<file path="config.mk">
export PLATFORM = asap7
export DESIGN_NAME = instruction_fetch_flat
export DESIGN_NICKNAME = d
export VERILOG_FILES = /design/src/rtl/fetch_pkg.sv /design/src/rtl/program_memory_bus.sv /design/src/rtl/fetch_fifo.sv /design/src/rtl/instruction_fetch.sv /design/src/flat_wrapper.sv
export SDC_FILE = /design/constraint.sdc
export NUM_CORES = 1
export LEC_CHECK = 0
export BUFFER_PORTS_ARGS = -buffer_cell BUFx2_ASAP7_75t_R
export CORE_ASPECT_RATIO = 2
export CORE_MARGIN = 1
export CORE_UTILIZATION = 30
export CORNER = BC
export DETAILED_ROUTE_END_ITERATION = 6
export PLACE_DENSITY = 0.46
export SLEW_MARGIN = 5
export SYNTH_ARGS = -nofsm -noshare
export SYNTH_HDL_FRONTEND = slang
export SYNTH_SLANG_ARGS = --single-unit
export TNS_END_PERCENT = 1
</file>
<file path="constraint.sdc">
# times in ps, capacitances in fF
create_clock -name clk_in -period 220 [get_ports clk_in]
set_clock_uncertainty 5 [all_clocks]
set_input_delay 33 -clock clk_in [delete_from_list [all_inputs] [get_ports clk_in]]
set_output_delay 33 -clock clk_in [all_outputs]
set_load 1 [all_outputs]
</file>
<file path="src/rtl/fetch_pkg.sv">
// Shared types for the instruction fetch slice: fetch latency, buffer entries
// and the tag that travels alongside each outstanding memory request.
package fetch_pkg;
   localparam int FETCH_LATENCY = 2;

   typedef logic [31:0] instr_t;

   typedef struct packed {
      logic [31:0] pc;
      instr_t      instr;
   } fetch_entry_t;

   typedef struct packed {
      logic        valid;
      logic        stale;
      logic [31:0] pc;
   } fetch_tag_t;
endpackage

</file>
<file path="src/rtl/program_memory_bus.sv">
// Program memory read bus: word address and request out, instruction back
// after a fixed latency.
interface program_memory_bus;
   logic [31:0] addr;
   logic        read_request;
   logic [31:0] instr;
   logic        data_valid;

   modport CONSUMER (output addr, output read_request, input instr, input data_valid);
   modport PROVIDER (input addr, input read_request, output instr, output data_valid);
endinterface

</file>
<file path="src/rtl/fetch_fifo.sv">
// Instruction buffer: synchronous FIFO of fetch entries with flush, a
// registered head entry and an occupancy count.
module fetch_fifo
   import fetch_pkg::*;
#(
   parameter int DEPTH = 4
) (
   input  logic                     clk_in,
   input  logic                     rst_n_in,
   input  logic                     flush,
   input  logic                     push,
   input  fetch_entry_t             push_data,
   input  logic                     pop,
   output fetch_entry_t             head,
   output logic [$clog2(DEPTH):0]   count
);
   localparam int AW = $clog2(DEPTH);
   localparam int CW = AW + 1;

   fetch_entry_t   store [DEPTH];
   logic [AW-1:0]  wr_ptr, rd_ptr, rd_nxt;
   logic           do_pop;

   assign do_pop = pop && (count != '0);
   assign rd_nxt = rd_ptr + AW'(1);

   always_ff @(posedge clk_in)
      if (push) store[wr_ptr] <= push_data;

   always_ff @(posedge clk_in) begin
      if (!rst_n_in || flush) begin
         wr_ptr <= '0;
         rd_ptr <= '0;
         count  <= '0;
         head   <= '0;
      end else begin
         assert (!(push && count == CW'(DEPTH)));
         if (push)   wr_ptr <= wr_ptr + AW'(1);
         if (do_pop) rd_ptr <= rd_nxt;
         count <= count + CW'(push) - CW'(do_pop);
         // Head takes the incoming entry when it lands in an otherwise empty buffer.
         if (push && count == (do_pop ? CW'(1) : CW'(0)))
            head <= push_data;
         else if (do_pop && count > CW'(1))
            head <= store[rd_nxt];
      end
   end
endmodule

</file>
<file path="src/rtl/instruction_fetch.sv">
// Instruction fetch: issues sequential word reads under a credit limit, tags
// them through the memory latency and buffers returned instructions for decode.
module instruction_fetch
   import fetch_pkg::*;
#(
   parameter logic [31:0] RESET_PC   = 32'h0000_0000,
   parameter int          FIFO_DEPTH = 4
) (
   input  logic                       clk_in,
   input  logic                       rst_n_in,
   program_memory_bus.CONSUMER        mem,
   input  logic                       fetch_enable_in,
   input  logic                       redirect_valid_in,
   input  logic [31:0]                redirect_pc_in,
   output logic                       instr_valid_out,
   output logic [31:0]                instr_out,
   output logic [31:0]                instr_pc_out,
   input  logic                       instr_ready_in
);
   localparam int CW = $clog2(FIFO_DEPTH) + 1;

   logic [31:0]   fetch_pc;
   fetch_tag_t    tag_pipe [1:FETCH_LATENCY];
   logic [1:0]    in_flight;
   logic [CW-1:0] fifo_count;
   logic [CW-1:0] credit_used;
   logic          issue, push, pop;
   fetch_entry_t  head;

   always_comb begin
      in_flight = '0;
      for (int s = 1; s <= FETCH_LATENCY; s++)
         in_flight = in_flight + 2'(tag_pipe[s].valid);
      credit_used = CW'(in_flight) + fifo_count;
      issue = rst_n_in && fetch_enable_in && !redirect_valid_in &&
              (credit_used < CW'(FIFO_DEPTH));
      push  = rst_n_in && !redirect_valid_in && mem.data_valid &&
              tag_pipe[FETCH_LATENCY].valid && !tag_pipe[FETCH_LATENCY].stale;
      pop   = instr_valid_out && instr_ready_in && !redirect_valid_in;
   end

   assign mem.addr         = {2'b00, fetch_pc[31:2]};
   assign mem.read_request = issue;

   always_ff @(posedge clk_in) begin
      if (!rst_n_in) begin
         fetch_pc <= RESET_PC;
         for (int s = 1; s <= FETCH_LATENCY; s++) tag_pipe[s] <= '0;
      end else begin
         if (redirect_valid_in)
            fetch_pc <= redirect_pc_in & ~32'd3;
         else if (issue)
            fetch_pc <= fetch_pc + 32'd4;
         tag_pipe[1] <= '{valid: issue, stale: 1'b0, pc: fetch_pc};
         // A redirect poisons everything already in flight; those responses are dropped.
         for (int s = 2; s <= FETCH_LATENCY; s++) begin
            tag_pipe[s]       <= tag_pipe[s-1];
            tag_pipe[s].stale <= tag_pipe[s-1].stale | redirect_valid_in;
         end
      end
   end

   fetch_fifo #(.DEPTH(FIFO_DEPTH)) u_fifo (
      .clk_in    (clk_in),
      .rst_n_in  (rst_n_in),
      .flush     (redirect_valid_in),
      .push      (push),
      .push_data ('{pc: tag_pipe[FETCH_LATENCY].pc, instr: mem.instr}),
      .pop       (pop),
      .head      (head),
      .count     (fifo_count)
   );

   // Outputs read as zero for the whole reset-low cycle, not just after the edge.
   assign instr_valid_out = rst_n_in && (fifo_count != '0);
   assign instr_out       = rst_n_in ? head.instr : 32'h0;
   assign instr_pc_out    = rst_n_in ? head.pc    : 32'h0;
endmodule

</file>
<file path="src/flat_wrapper.sv">
// flat-port wrapper written by rule: the top's interface ports become plain ports
module instruction_fetch_flat import fetch_pkg::*;
#(
   parameter logic [31:0] RESET_PC   = 32'h0000_0000,
   parameter int          FIFO_DEPTH = 4
)
  (clk_in, rst_n_in, fetch_enable_in, redirect_valid_in, redirect_pc_in, instr_valid_out, instr_out, instr_pc_out, instr_ready_in, mem_addr, mem_read_request, mem_instr, mem_data_valid);
  program_memory_bus mem_i ();
  input  logic clk_in;
  input  logic rst_n_in;
  input  logic fetch_enable_in;
  input  logic redirect_valid_in;
  input  logic [31:0] redirect_pc_in;
  output logic instr_valid_out;
  output logic [31:0] instr_out;
  output logic [31:0] instr_pc_out;
  input  logic instr_ready_in;
  output wire logic [$bits(mem_i.addr)-1:0] mem_addr;
  output wire logic [$bits(mem_i.read_request)-1:0] mem_read_request;
  input wire logic [$bits(mem_i.instr)-1:0] mem_instr;
  input wire logic [$bits(mem_i.data_valid)-1:0] mem_data_valid;
  assign mem_addr = mem_i.addr;
  assign mem_read_request = mem_i.read_request;
  assign mem_i.instr = mem_instr;
  assign mem_i.data_valid = mem_data_valid;
  instruction_fetch #(.RESET_PC(RESET_PC), .FIFO_DEPTH(FIFO_DEPTH)) u_core (.clk_in(clk_in), .rst_n_in(rst_n_in), .mem(mem_i), .fetch_enable_in(fetch_enable_in), .redirect_valid_in(redirect_valid_in), .redirect_pc_in(redirect_pc_in), .instr_valid_out(instr_valid_out), .instr_out(instr_out), .instr_pc_out(instr_pc_out), .instr_ready_in(instr_ready_in));
endmodule
</file>
==> impl_metrics.env, run 1 <==
export IMPL_placedCellCount=2562
export IMPL_synth_area_top_cells="DFFHQNx1 (45%), OA21x2 (8.3%), NAND2x1 (7.2%), AO21x1 (6.2%), AND2x2 (6.0%)"
export IMPL_die_w_um=23.13
export IMPL_cp_end_kind="output pin"
export IMPL_path_clk_slew_ps=22
export IMPL_vias=18459
export IMPL_async_reset_ff_share_pct=0
export IMPL_path_class="flop to output pin"
export IMPL_initial_core_util_pct=30.19
export IMPL_post_synth_instance_area_sq_um=267.8
export IMPL_status="finished with violations"
export IMPL_coreArea_sq_um=887.0
export IMPL_die_area_sq_um=1023
export IMPL_internal_power_mw=4.188
export IMPL_setup_viol=56
export IMPL_post_route_util_pct=35.41
export IMPL_n_antenna_cell=0
export IMPL_gp_congestion=0.5414
export IMPL_clk_insertion_delay_late_ps=72
export IMPL_ir_worst_vdd_uv=7464
export IMPL_yosysSeqAreaShare_pct=44.65
export IMPL_grt_total_usage_pct=7.073
export IMPL_port_buffers=161
export IMPL_drt_wirelength_per_cell_um=2.226
export IMPL_finalMaxSlewViolations=0
export IMPL_place_hpwl_um=4188
export IMPL_synth_seq_cells=410
export IMPL_ant_nets=0
export IMPL_ctsLongestPathBuffers=3
export IMPL_finalNonFillerCells=2762
export IMPL_grt_pass1_wl_um=9364
export IMPL_power_density_nw_per_um2=17210
export IMPL_yosys_area_top_type_share_pct=44.65
export IMPL_drc=0
export IMPL_postSynthCellCount=2116
export IMPL_worstPathArrival_ps=213
export IMPL_synth_warnings=1
export IMPL_fmax_mhz=3982
export IMPL_hp_class="primary input to flop"
export IMPL_p_comb_share_pct=7.8
export IMPL_max_slew_margin_rel_pct=62.25
export IMPL_layout_setup_ws_ps=-31.11
export IMPL_p_leak_nw=233.5
export IMPL_fin_crit_ps=251.1
export IMPL_std_cell_rows=156
export IMPL_drv_cap=0
export IMPL_min_period_over_period_pct=114.1
export IMPL_avgSynthCellArea_sq_um=0.1265
export IMPL_clkPwrFrac_pct=36.9
export IMPL_first_global_vias=16836
export IMPL_cp_required_ps=182
export IMPL_root_buffer="BUFx8"
export IMPL_overflow=0
export IMPL_firstDrtPassIters=4
export IMPL_tightestPinTransition_ps=120.8
export IMPL_p_sw_share_pct=22.50
export IMPL_path_max_fanout=2
export IMPL_seqPwrFrac_pct=55.3
export IMPL_synth_main_ff_cell="DFFHQNx1"
export IMPL_final_nets=2510
export IMPL_critPathLaunchType="flop"
export IMPL_cts_htree_levels=1
export IMPL_pin_count=168
export IMPL_numCtsBuffers=21
export IMPL_rsz0062_at_grt="true"
export IMPL_whs_ps=4.976
export IMPL_synth_top_area_cell="DFFHQNx1"
export IMPL_power_mw=5.404
export IMPL_grt_max_degree=79
export IMPL_synth_distinct_cells=34
export IMPL_violations="negative setup slack"
export IMPL_layout_drive_gt1_share_pct=43.88
export IMPL_die_height_um=44.25
export IMPL_p_sw_mw=1.216
export IMPL_area_growth_pct=17.30
export IMPL_finalWirelength_um=6149
export IMPL_place_area_sq_um=291.7
export IMPL_tritoncts="built"
export IMPL_finalHoldViolations=0
export IMPL_stdcell_area_sq_um=314.1
export IMPL_drtIter0Drc=351
export IMPL_vias_per_cell=6.683
export IMPL_clock_sinks=410
-- logic make-up after synthesis --
logic type,Yosys count,synth area share (%)
AO/OA/AOI/OAI,630,24.35
buffers and inverters,397,8.331
adder cells (fa/ha/maj),2,0.1252
other,1,0.01633
AND/OR/NAND/NOR,666,21.92
XOR/XNOR,10,0.6044
flip-flops,410,44.65
-- through the flow --
stage	setup slack, ps	setup TNS [ps]
global placement	-23.85	-4844
floorplan	-28.91	-248.8
finish	-31.11	-201.9
global route	-39.80	-1162
CTS	-32.15	-278.6
detailed placement	-24.39	-5153
-- repair_timing --
action,4_1_cts,5_1_grt
setup buffers,4,0
cloned,0,2
hold buffers,160,0
pin swaps,13,21
resized for setup,19,24
endpoints found under the setup margin,100,303
endpoints found under the hold margin,190,0
-- state kept, by name, indices dropped and copies added, names as in the netlist --
name / cells
u_core.u_fifo.head: 62
u_core.fetch_pc: 30
u_core.u_fifo.rd_ptr: 2
u_core.u_fifo.store: 248
u_core.tag_pipe: 63
u_core.u_fifo.wr_ptr: 2
u_core.u_fifo.count: 3
-- power by group through the flow --
stage,Clock [mW],Combinational [mW],Sequential (mW)
after global routing,2.11,0.449,2.99
after CTS,2.04,0.427,2.99
after floorplan,0,0.247,3.09
final,1.99,0.423,2.99
after global placement,0,0.359,3.09
after detailed placement,0,0.359,3.09
-- critical path, stage by stage (launching register included) --
cell	delay, ps
DFFHQNx1	43
MAJx2	26
OR3x1	19
AO21x2	21
INVx2	8
BUFx6f	13
BUFx6f	11
-- cells in the final DEF (no fill, tap or decap), drive strengths merged --
| cell type | Yosys | final |
|---|---|---|
| TIELO | 1 | 4 |
| AND5 | 1 | 1 |
| FA | 1 | 1 |
| NAND2 | 221 | 221 |
| AO21 | 191 | 191 |
| MAJ | 1 | 1 |
| BUF | 163 | 490 |
| XOR2 | 1 | 1 |
| OR5 | 6 | 6 |
| AOI21 | 15 | 15 |
| AO33 | 1 | 1 |
| DFFHQN | 410 | 410 |
| AO32 | 41 | 41 |
| OAI21 | 32 | 32 |
| OR2 | 36 | 36 |
| OA21 | 218 | 218 |
| OR4 | 11 | 11 |
| INV | 234 | 238 |
| AND3 | 63 | 63 |
| AND2 | 183 | 183 |
| OR3 | 31 | 31 |
| XNOR2 | 9 | 9 |
| AO221 | 4 | 4 |
| AO22 | 15 | 15 |
| NOR3 | 1 | 1 |
| AOI211 | 1 | 1 |
| NOR2 | 113 | 113 |
| OAI22 | 1 | 1 |
| OA211 | 111 | 111 |
-- path summary, 6_finish.rpt --
kind	from	end	slack (ps)	cells after the start
worst max-delay path	u_core.tag_pipe[2][33]	mem_read_request	-31	6
worst min-delay path	rst_n_in	u_core.u_fifo.wr_ptr[0]	5	5
worst max register to register	u_core.fetch_pc[3]	u_core.fetch_pc[20]	-13	6
worst min register to register	u_core.tag_pipe[1][24]	u_core.tag_pipe[2][24]	25	1
-- cells in the mapped netlist (6+ instances only) --
cell type / instances
AO22x1: 14
OR2x2: 36
OR4x1: 11
XNOR2x2: 8
AOI21x1: 15
INVx1: 234
NOR2x1: 113
OA211x2: 111
OA21x2: 218
NAND2x1: 221
AND3x1: 63
OAI21x1: 32
AO21x1: 191
AND2x2: 183
AO32x1: 40
OR5x1: 6
OR3x1: 31
DFFHQNx1: 410
BUFx2: 158
-- layer usage --
| metal | wire length [um] | vias to the layer above | share of wire, % | track usage [%] |
|---|---|---|---|---|
| M7 | 0 | - | 0 | 0 |
| M6 | 0 | 0 | 0 | 0 |
| M5 | 99 | 0 | 1.6 | 1.079 |
| M4 | 362 | 75 | 5.9 | 1.373 |
| M3 | 2862 | 643 | 47 | 14.09 |
| M2 | 2825 | 10153 | 46 | 17.84 |
| M1 | - | 7588 | - | - |
-- final cells by class --
cell class                      instances  area, sq um
Clock buffer                           30        7.888
Fill cell                            4353        573.0
Sequential cell                       410        119.6
Tie cell                                4       0.1750
Tap cell                              312        9.098
Clock inverter                          4       0.3208
Inverter                              234        10.26
Multi-Input combinational cell       1308        126.9
Timing Repair Buffer                  460        39.83
Note: power is estimated with default switching activity, not from simulation.
==> run 2, diff against run 1 <==
--- a/config.mk
+++ b/config.mk
@@ -5,13 +5,14 @@
 export SDC_FILE = /design/constraint.sdc
 export NUM_CORES = 1
 export LEC_CHECK = 0
-export BUFFER_PORTS_ARGS = -buffer_cell BUFx2_ASAP7_75t_R
 export CORE_ASPECT_RATIO = 2
 export CORE_MARGIN = 1
 export CORE_UTILIZATION = 30
 export CORNER = BC
 export DETAILED_ROUTE_END_ITERATION = 6
-export PLACE_DENSITY = 0.46
+export DONT_BUFFER_PORTS = 1
+export PLACE_DENSITY = 0.45
+export SETUP_SLACK_MARGIN = 15.0
 export SLEW_MARGIN = 5
 export SYNTH_ARGS = -nofsm -noshare
 export SYNTH_HDL_FRONTEND = slang
==> run 2 against run 1 <==
  * The run still ends with negative setup slack unresolved
  * Die area stayed put
  * Wire length is 2.9% higher
  * Sequential cell count stayed put
  * Final area is 0.19% higher
  * Total power is 2.0% higher
  * Sequential share of layout area is 0.066 points lower
  * Combinational power is 0.9% higher
  * Final cell count is 0.76% lower
  * Setup slack better by 9.0 ps
  * Clock power is 6% higher
  * Fmax is 3.7% higher
  * First-iteration DRC count is 2.3% lower
  * Critical endpoint unchanged
  * Highest routed layer unchanged
==> impl_metrics.env, run 2 (synthesized netlist as in run 1, its figures left out) <==
export IMPL_first_global_vias=16894
export IMPL_clkPwrFrac_pct=38.0
export IMPL_area_growth_pct=17.52
export IMPL_layout_setup_ws_ps=-22.09
export IMPL_vias=18409
export IMPL_die_w_um=23.13
export IMPL_numCtsBuffers=21
export IMPL_placedCellCount=2396
export IMPL_tritoncts="built"
export IMPL_status="finished with violations"
export IMPL_largest_reg_flops=248
export IMPL_critPathLaunchType="flop"
export IMPL_firstDrtPassIters=4
export IMPL_stdcell_area_sq_um=314.7
export IMPL_grt_total_usage_pct=7.244
export IMPL_path_clk_slew_ps=20
export IMPL_coreArea_sq_um=887.0
export IMPL_power_density_nw_per_um2=17520
export IMPL_place_hpwl_um=4101
export IMPL_finalMaxSlewViolations=0
export IMPL_internal_power_mw=4.288
export IMPL_dpl_worst_slack_ps=-23.69
export IMPL_ctsLongestPathBuffers=3
export IMPL_p_comb_share_pct=7.8
export IMPL_fmax_mhz=4131
export IMPL_multi_input_area_sq_um=127.1
export IMPL_ant_nets=0
export IMPL_cp_end_kind="output pin"
export IMPL_power_mw=5.513
export IMPL_ir_worst_vdd_uv=9701
export IMPL_overflow=0
export IMPL_drt_wirelength_per_cell_um=2.309
export IMPL_violations="negative setup slack"
export IMPL_die_height_um=44.25
export IMPL_grt_max_degree=77
export IMPL_n_antenna_cell=0
export IMPL_worstPathArrival_ps=204
export IMPL_setup_viol=13
export IMPL_seqCellArea_sq_um=119.6
export IMPL_p_sw_share_pct=22.22
export IMPL_pin_count=168
export IMPL_grt_pass1_wl_um=9527
export IMPL_port_buffers=0
export IMPL_path_max_fanout=7
export IMPL_drc=0
export IMPL_mostFrequentLayoutCell="DFFHQNx1"
export IMPL_final_nets=2487
export IMPL_drtIter0Drc=343
export IMPL_reg_top3="u_core.u_fifo.store: 248 flops, u_core.tag_pipe: 63 flops, u_core.u_fifo.head: 62 flops"
export IMPL_layout_common_cells="DFFHQNx1 (407), BUFx2 (299), INVx1 (230), NAND2x1 (219), OA21x2 (218)"
export IMPL_path_class="flop to output pin"
export IMPL_top_register="u_core.u_fifo.store"
export IMPL_tns_ps=-45.47
export IMPL_fin_crit_ps=242.1
export IMPL_root_buffer="BUFx8"
export IMPL_die_area_sq_um=1023
export IMPL_min_period_over_period_pct=110.0
export IMPL_rsz0062_at_grt="true"
export IMPL_finalHoldViolations=0
export IMPL_post_route_util_pct=35.48
export IMPL_gp_congestion=0.5361
export IMPL_seqPwrFrac_pct=54.2
export IMPL_clock_sinks=410
export IMPL_fill_cells=4258
export IMPL_p_sw_mw=1.225
export IMPL_place_area_sq_um=279.7
export IMPL_layout_drive_gt1_share_pct=43.47
export IMPL_std_cell_rows=156
export IMPL_cts_htree_levels=1
export IMPL_drv_cap=0
export IMPL_initial_core_util_pct=30.19
export IMPL_vias_per_cell=6.716
export IMPL_clk_insertion_delay_late_ps=72
export IMPL_p_leak_nw=235.7
export IMPL_finalWirelength_um=6328
export IMPL_max_slew_margin_rel_pct=55.76
export IMPL_finalNonFillerCells=2741
export IMPL_hp_class="primary input to flop"
export IMPL_whs_ps=2.881
export IMPL_tightestPinTransition_ps=141.6
export IMPL_cp_required_ps=182
-- run 2: final cells by class --
type                    instances  area share (%)
clock inverters                 3         0.06950
multi-input cells            1308           40.37
well taps                     312           2.891
clock buffers                  33           2.743
repair buffers                437           12.58
flip-flops and latches        410           38.01
tie cells                       4         0.05560
inverters                     234           3.276
-- run 2: worst paths after layout --
check	slack (ps)	cells after the start	from	end
max	-22	5	u_core.tag_pipe[2][33]	mem_read_request
min	3	5	redirect_pc_in[17]	u_core.fetch_pc[17]
max reg2reg	-7	6	u_core.fetch_pc[2]	u_core.fetch_pc[20]
min reg2reg	24	1	u_core.tag_pipe[1][27]	u_core.tag_pipe[2][27]
-- run 2: layer usage --
layer  GRT usage [%]  vias to the layer above  wire, um
M1                 -                     7543         -
M2             18.03                    10194      2847
M3             14.29                      582      2961
M4             1.695                       90       403
M5             1.229                        0       116
M6                 0                        0         0
M7                 0                        -         0
-- run 2: power by group through the flow --
stage	combinational [mW]	clock [mW]	sequential, mW
after floorplan	0.247	0	3.09
after global placement	0.282	0	3.09
after detailed placement	0.283	0	3.09
after CTS	0.426	2.14	2.99
after global routing	0.451	2.21	2.99
final	0.427	2.10	2.99
-- run 2: critical path, stage by stage, from the launching register on --
cell and delay [ps]:
DFFHQNx1 41, MAJx2 26, OR3x1 21, AO21x2 22, INVx3 7, BUFx6f 15
-- run 2: timing repair --
action | CTS | global route
endpoints found under the hold margin | 224 | 0
pin swaps | 32 | 31
gates cloned | 2 | 2
setup buffers | 5 | 7
hold buffers | 293 | 0
setup endpoints to repair | 240 | 338
resized for setup | 32 | 17
